## config.mk

```make
export PLATFORM = asap7
export DESIGN_NAME = weight_fetch_controller
export DESIGN_NICKNAME = d
export VERILOG_FILES = /design/src/rtl/weight_fetch_pkg.sv /design/src/rtl/weight_fetch_controller_unpack.sv /design/src/rtl/weight_fetch_controller.sv
export SDC_FILE = /design/constraint.sdc
export NUM_CORES = 2
export LEC_CHECK = 0
export BUFFER_PORTS_ARGS = -buffer_cell BUFx2_ASAP7_75t_R
export CAP_MARGIN = 25
export CELL_PAD_IN_SITES_DETAIL_PLACEMENT = 0
export CELL_PAD_IN_SITES_GLOBAL_PLACEMENT = 1
export CORE_AREA = 3 3 64.2 64.4
export CORNER = TC
export DETAILED_ROUTE_END_ITERATION = 10
export DIE_AREA = 0 0 67.2 67.4
export PLACE_DENSITY = 0.47
export SYNTH_ARGS = -nofsm -noshare
export SYNTH_HDL_FRONTEND = slang
export SYNTH_HIERARCHICAL = 1
export SYNTH_MINIMUM_KEEP_SIZE = 0
export SYNTH_SLANG_ARGS = --single-unit
```

## constraint.sdc

```tcl
# times in ps, capacitances in fF
create_clock -name clk -period 1695 [get_ports clk]
set_input_delay 84.75 -clock clk [delete_from_list [all_inputs] [get_ports clk]]
set_output_delay 84.75 -clock clk [all_outputs]
set_load 3 [all_outputs]
```

## src/rtl/weight_fetch_pkg.sv

```systemverilog
// Shared types and default sizing for the weight fetch controller.
package weight_fetch_pkg;

  typedef enum logic [1:0] {
    ST_IDLE  = 2'd0,
    ST_ISSUE = 2'd1,
    ST_WAIT  = 2'd2,
    ST_OUT   = 2'd3
  } fetch_state_e;

  localparam int DEF_NUM_LANE = 2;
  localparam int DEF_TILE     = 6;
  localparam int DEF_WEIGHT_W = 12;
  localparam int DEF_DATA_W   = 512;
  localparam int DEF_ADDR_W   = 8;

  // Packed width of one TILE x TILE tile of WEIGHT_W elements.
  localparam int DEF_TILE_BITS = DEF_TILE * DEF_TILE * DEF_WEIGHT_W;

endpackage

```

## src/rtl/weight_fetch_controller_unpack.sv

```systemverilog
// Slices one SRAM word into a row-major TILE x TILE tile; bits above the tile are dropped.
module weight_tile_unpack
  import weight_fetch_pkg::*;
#(
  parameter int TILE     = DEF_TILE,
  parameter int WEIGHT_W = DEF_WEIGHT_W,
  parameter int DATA_W   = DEF_DATA_W
) (
  input  logic [DATA_W-1:0]              word,
  output logic [TILE*TILE*WEIGHT_W-1:0]  tile
);

  localparam int TILE_BITS = TILE * TILE * WEIGHT_W;

  for (genvar i = 0; i < TILE; i++) begin : g_row
    for (genvar j = 0; j < TILE; j++) begin : g_col
      assign tile[(i*TILE+j)*WEIGHT_W +: WEIGHT_W] = word[(i*TILE+j)*WEIGHT_W +: WEIGHT_W];
    end
  end

  if (DATA_W > TILE_BITS) begin : g_spare
    logic unused_hi;
    assign unused_hi = ^word[DATA_W-1:TILE_BITS];
  end

endmodule

```

## src/rtl/weight_fetch_controller.sv

```systemverilog
// Walks a run of input-depth indices, reads one weight word per lane per index,
// and presents the unpacked tiles under a valid/ready handshake.
//
// state | meaning
// IDLE  | waiting for a job, ready_o high
// ISSUE | one-cycle read strobe on enabled lanes
// WAIT  | collecting per-lane read data
// OUT   | beat valid, held until ready_i
module weight_fetch_controller
  import weight_fetch_pkg::*;
#(
  parameter int NUM_LANE = DEF_NUM_LANE,
  parameter int TILE     = DEF_TILE,
  parameter int WEIGHT_W = DEF_WEIGHT_W,
  parameter int DATA_W   = DEF_DATA_W,
  parameter int ADDR_W   = DEF_ADDR_W
) (
  input  logic                                  clk,
  input  logic                                  reset,
  input  logic [ADDR_W-1:0]                     total_od_i,
  input  logic                                  start_i,
  input  logic [ADDR_W-1:0]                     od_base_i,
  input  logic [ADDR_W-1:0]                     id_start_i,
  input  logic [ADDR_W-1:0]                     id_count_i,
  output logic                                  ready_o,
  output logic [NUM_LANE-1:0]                   rd_en_o,
  output logic [NUM_LANE*ADDR_W-1:0]            rd_addr_o,
  input  logic [NUM_LANE*DATA_W-1:0]            rd_data_i,
  input  logic [NUM_LANE-1:0]                   rd_valid_i,
  output logic [NUM_LANE*TILE*TILE*WEIGHT_W-1:0] tile_o,
  output logic [NUM_LANE-1:0]                   lane_valid_o,
  output logic [NUM_LANE*ADDR_W-1:0]            od_o,
  output logic [ADDR_W-1:0]                     id_o,
  output logic                                  valid_o,
  output logic                                  last_o,
  input  logic                                  ready_i,
  output logic                                  busy_o,
  output logic                                  done_o
);

  localparam int TILE_BITS = TILE * TILE * WEIGHT_W;

  if (TILE_BITS > DATA_W) begin : g_bad_cfg
    $error("weight_fetch_controller: TILE*TILE*WEIGHT_W exceeds DATA_W");
  end

  fetch_state_e                  state;
  logic [ADDR_W-1:0]             od_base_q;
  logic [ADDR_W-1:0]             total_od_q;
  logic [ADDR_W-1:0]             id_q;
  logic [ADDR_W-1:0]             remaining_q;
  logic [NUM_LANE-1:0]           lane_en_q;
  logic [NUM_LANE-1:0]           captured_q;
  logic [NUM_LANE*TILE_BITS-1:0] tile_q;
  logic                          empty_done_q;

  logic [NUM_LANE*TILE_BITS-1:0] tile_unpacked;
  logic [ADDR_W-1:0]             ld_base;
  logic [ADDR_W-1:0]             ld_total;
  logic [ADDR_W-1:0]             ld_id;
  logic [ADDR_W-1:0]             ld_row;
  logic [NUM_LANE-1:0]           ld_en;
  logic [NUM_LANE*ADDR_W-1:0]    ld_addr;
  logic [NUM_LANE-1:0]           cap_now;
  logic [NUM_LANE-1:0]           captured_nxt;
  logic                          last_beat;

  for (genvar k = 0; k < NUM_LANE; k++) begin : g_lane
    weight_tile_unpack #(
      .TILE     (TILE),
      .WEIGHT_W (WEIGHT_W),
      .DATA_W   (DATA_W)
    ) u_unpack (
      .word (rd_data_i[k*DATA_W +: DATA_W]),
      .tile (tile_unpacked[k*TILE_BITS +: TILE_BITS])
    );
  end

  // Operands of the next ISSUE: the job inputs on accept, the latched job on a beat advance.
  always_comb begin
    ld_en   = '0;
    ld_addr = '0;
    if (state == ST_IDLE) begin
      ld_base  = od_base_i;
      ld_total = total_od_i;
      ld_id    = id_start_i;
    end else begin
      ld_base  = od_base_q;
      ld_total = total_od_q;
      ld_id    = id_q + ADDR_W'(1);
    end
    ld_row = ld_total * ld_id;
    for (int k = 0; k < NUM_LANE; k++) begin
      ld_en[k] = ({1'b0, ld_base} + (ADDR_W+1)'(k)) < {1'b0, ld_total};
      if (ld_en[k])
        ld_addr[k*ADDR_W +: ADDR_W] = ld_base + ADDR_W'(k) + ld_row;
    end
  end

  always_comb begin
    last_beat    = (remaining_q == ADDR_W'(1));
    cap_now      = rd_valid_i & lane_en_q & ~captured_q & {NUM_LANE{state == ST_WAIT}};
    captured_nxt = captured_q | cap_now;
  end

  always_ff @(posedge clk or negedge reset) begin
    if (!reset) begin
      state        <= ST_IDLE;
      od_base_q    <= '0;
      total_od_q   <= '0;
      id_q         <= '0;
      remaining_q  <= '0;
      lane_en_q    <= '0;
      captured_q   <= '0;
      tile_q       <= '0;
      empty_done_q <= 1'b0;
      rd_en_o      <= '0;
      rd_addr_o    <= '0;
    end else begin
      rd_en_o      <= '0;
      rd_addr_o    <= '0;
      empty_done_q <= 1'b0;
      case (state)
        ST_IDLE: begin
          if (start_i) begin
            od_base_q   <= od_base_i;
            total_od_q  <= total_od_i;
            id_q        <= id_start_i;
            remaining_q <= id_count_i;
            if (id_count_i == '0) begin
              empty_done_q <= 1'b1;
            end else begin
              state      <= ST_ISSUE;
              lane_en_q  <= ld_en;
              captured_q <= '0;
              rd_en_o    <= ld_en;
              rd_addr_o  <= ld_addr;
            end
          end
        end
        ST_ISSUE: state <= ST_WAIT;
        ST_WAIT: begin
          for (int k = 0; k < NUM_LANE; k++)
            if (cap_now[k])
              tile_q[k*TILE_BITS +: TILE_BITS] <= tile_unpacked[k*TILE_BITS +: TILE_BITS];
          captured_q <= captured_nxt;
          if (captured_nxt == lane_en_q)
            state <= ST_OUT;
        end
        ST_OUT: begin
          if (ready_i) begin
            remaining_q <= remaining_q - ADDR_W'(1);
            id_q        <= ld_id;
            if (last_beat) begin
              state <= ST_IDLE;
            end else begin
              state      <= ST_ISSUE;
              lane_en_q  <= ld_en;
              captured_q <= '0;
              rd_en_o    <= ld_en;
              rd_addr_o  <= ld_addr;
            end
          end
        end
        default: state <= ST_IDLE;
      endcase
    end
  end

  always_comb begin
    ready_o      = (state == ST_IDLE);
    busy_o       = (state != ST_IDLE);
    valid_o      = (state == ST_OUT);
    last_o       = valid_o && last_beat;
    done_o       = empty_done_q || (valid_o && ready_i && last_beat);
    id_o         = valid_o ? id_q : '0;
    lane_valid_o = valid_o ? lane_en_q : '0;
    od_o         = '0;
    tile_o       = '0;
    for (int k = 0; k < NUM_LANE; k++) begin
      if (valid_o)
        od_o[k*ADDR_W +: ADDR_W] = od_base_q + ADDR_W'(k);
      if (valid_o && lane_en_q[k])
        tile_o[k*TILE_BITS +: TILE_BITS] = tile_q[k*TILE_BITS +: TILE_BITS];
    end
  end

endmodule

```

==> results.ini <==
[yosys]
synth_cell_types = 47
ys_async_sr_fraction = 1.00
synth_flop_cell = DFFASRHQNx1
yosysSeqAreaShare = 0.485
yosys_warnings = 34
netlist_area_um2 = 720
ys_ff_latch = 921
syn_area_per_cell_um2 = 0.137
postSynthCellCount = 5257

[floorplan]
num_rows = 226
start_util = 0.193
die_area_um2 = 4530
dieWidth_um = 67.2
die_h_um = 67.4
core_area_um2 = 3730
pin_count = 1975

[cells_and_area]
antenna_cells = 0
area_growth_pct = 42.6
final_common_cell = BUFx2
fin_nets = 10100
layout_common_cells = BUFx2 (3925), NOR2x1 (1775), DFFASRHQNx1 (921), TIEHIx1 (921), AO21x1 (920)
drive_gt1_frac = 0.472
fin_util = 0.275

[timing]
maxSlewHeadroom = 0.0530
worst_slew_pin_slew_ps = 303
report.final.slew_viol_count = 0
period_minus_slack_ps = 1009
setup_violations = 0
grt_setup_unrepaired = no
final-hold-violation-count = 0
clock_skew_ps = 12.6
tns_ps = 0
clock.fmax_mhz = 991
min_period_over_period = 0.595

[min_path]
hold_class = primary input to flip-flop

[clocking]
clkTransAtPathRegs_ps = 15
numCtsBuffers = 70
cts_tree = built
clk_latency_ps = 117
clkSinkCount = 921
hold_buffers = 1534
postCtsSetupBuffers = 0
ctsResizeCount = 0
clock_path_buffers = 4
root_buffer = BUFx16f
h-tree-depth = 3

[setup_path]
start_kind = flip-flop
cp.required_ps = 1785
cp-end-kind = flip-flop
critPathKind = flip-flop to flip-flop
critPathArrivalTime_ps = 1099
critPathMaxFanout = 28

[outcome]
status = complete, no violations

[global_route]
track_usage = 0.0933
grt_pass1_vias = 54600
grt_max_degree = 122
gr-total-overflow = 0
grt_first_pass_wirelength_mm = 47.5

[detailed_routing]
dr.first_iter.drc_count = 1221
antenna_left = 0
wl_per_cell_um = 3.80
via_per_inst = 6.62
firstDrtPassIters = 6
remaining_drc_errors = 0
num_vias = 64700
m3WireLength_mm = 15.1
wirelength_mm = 37.1
wl_m4_mm = 5.58
wl_m2_mm = 13.1

[place]
place_hpwl_mm = 30.1
portBuffers = 1814
place_congestion = 0.608

[flow_run]
cap_violations = 0

[pwr]
ir_worst_vdd_v = 0.00367
power_density_nw_per_um2 = 4570
cellLeakagePower_nw = 749
p_total_mw = 4.69

==> per-layer routing <==
metal  share of wire  vias to the layer above  track usage
M1                 -                    22400            -
M2              0.35                    36500        0.187
M3              0.41                     4505        0.158
M4              0.15                     1269       0.0662
M5             0.088                       10       0.0540
M6           0.00070                        6     0.000882
M7           0.00043                        -     0.000350
==> worst paths after layout <==
path,to,from,slack (ps),cells past startpoint
setup reg to reg,rd_addr_o[7]$_DFF_PN0_,state[1]$_DFFE_PN0P_,686,23
max in group asynchronous,tile_q[517]$_DFFE_PN0P_,reset,1380,5
hold reg to reg,remaining_q[6]$_DFFE_PN0P_,remaining_q[6]$_DFFE_PN0P_,63,1
hold / removal,tile_q[838]$_DFFE_PN0P_,rd_data_i[918],10,2
min in group asynchronous,id_q[6]$_DFFE_PN0P_,reset,30,3
setup / recovery,rd_addr_o[7]$_DFF_PN0_,state[1]$_DFFE_PN0P_,686,23
==> cell usage after synthesis, types with 2 or more instances <==
library cell,instances,area share
AND3x2,5,0.00071
BUFx2,1181,0.12
AOI211x1,3,0.00073
XOR2x2,12,0.0027
AND5x1,3,0.00049
OAI21x1,26,0.0042
OA31x2,3,0.00091
AND2x2,52,0.0063
AO22x1,3,0.00055
OR4x1,6,0.00085
BUFx6f,5,0.0010
AOI21x1,24,0.0039
AO22x2,3,0.00061
OR3x1,25,0.0030
MAJx2,9,0.0016
INVx2,2,0.00016
NAND2x1,33,0.0040
NAND3x1,6,0.0013
INVx1,65,0.0039
AO21x2,2,0.00028
AO31x2,3,0.00097
NOR3x1,3,0.00067
NOR2x1,1775,0.22
OA22x2,2,0.00040
BUFx3,5,0.00061
AND3x1,27,0.0033
DFFASRHQNx1,921,0.48
AOI22x1,10,0.0020
OR2x2,8,0.00097
AO221x1,2,0.00040
XNOR2x2,30,0.0067
AO21x1,920,0.11
OA211x2,5,0.00081
OAI22x1,3,0.00061
AO32x1,6,0.00097
FAx1,14,0.0040
XNOR2x1,4,0.00097
AND4x1,7,0.00099
OA21x2,35,0.0050
OR5x1,2,0.00032
==> critical path, cell delays in order, from the launching register on <==
cell and delay (ps):
DFFASRHQNx1 69, NAND2x2 69, INVx3 57, OR2x2 39
OA21x2 30, NAND2x1 18, XNOR2x2 40, XOR2x2 36
FAx1 137, NOR2x1 46, FAx1 31, INVx1 19
FAx1 31, FAx1 30, XNOR2x2 35, XNOR2x2 35
XNOR2x2 29, XNOR2x2 35, XNOR2x2 29, XNOR2x2 37
OR3x1 35, AOI21x1 26, OA21x2 29, OA21x2 20
==> metrics by stage <==
step                worst slack, ps  cells  area [um2]  hold slack (ps)
floorplan                       849   6177         760             59.6
global placement                697   7545         833             61.5
finish                          686   9777        1030             10.3
CTS                             681   9200         983            -36.1
global route                    646   9777        1030           -0.400
detailed placement              700   7546         833             62.3
==> sequential cells by signal, indices dropped and copies added (netlist names), 8 cells and up <==
signal,count
od_base_q,8
tile_q,864
rd_addr_o,16
id_q,8
remaining_q,8
total_od_q,8
==> cell families after synthesis <==
kind of cell               synth area share
AOI/OAI and AO/OA                     0.135
and+or+nand+nor                       0.239
other                             0.0000607
adders and majority gates           0.00561
xor gates and xnor gates             0.0103
DFF                                   0.485
buffers and inverters                 0.126
==> final cells by class <==
| class | instances | area, um2 |
|---|---|---|
| clock buffers | 101 | 35.5 |
| clock inverters | 19 | 2.32 |
| fillers | 18000 | 2700 |
| inverters | 68 | 3.03 |
| multi-input cells | 3075 | 281 |
| flip-flops and latches | 921 | 349 |
| well taps | 680 | 19.8 |
| tie cells | 921 | 40.3 |
| repair buffers | 3992 | 296 |
==> power by group <==
group | internal, mW | switching, mW
registers | 1.12 | 0.320
logic | 1.23 | 1.27
clock network | 0.473 | 0.277
No activity file was read; power rests on OpenSTA's default activity.
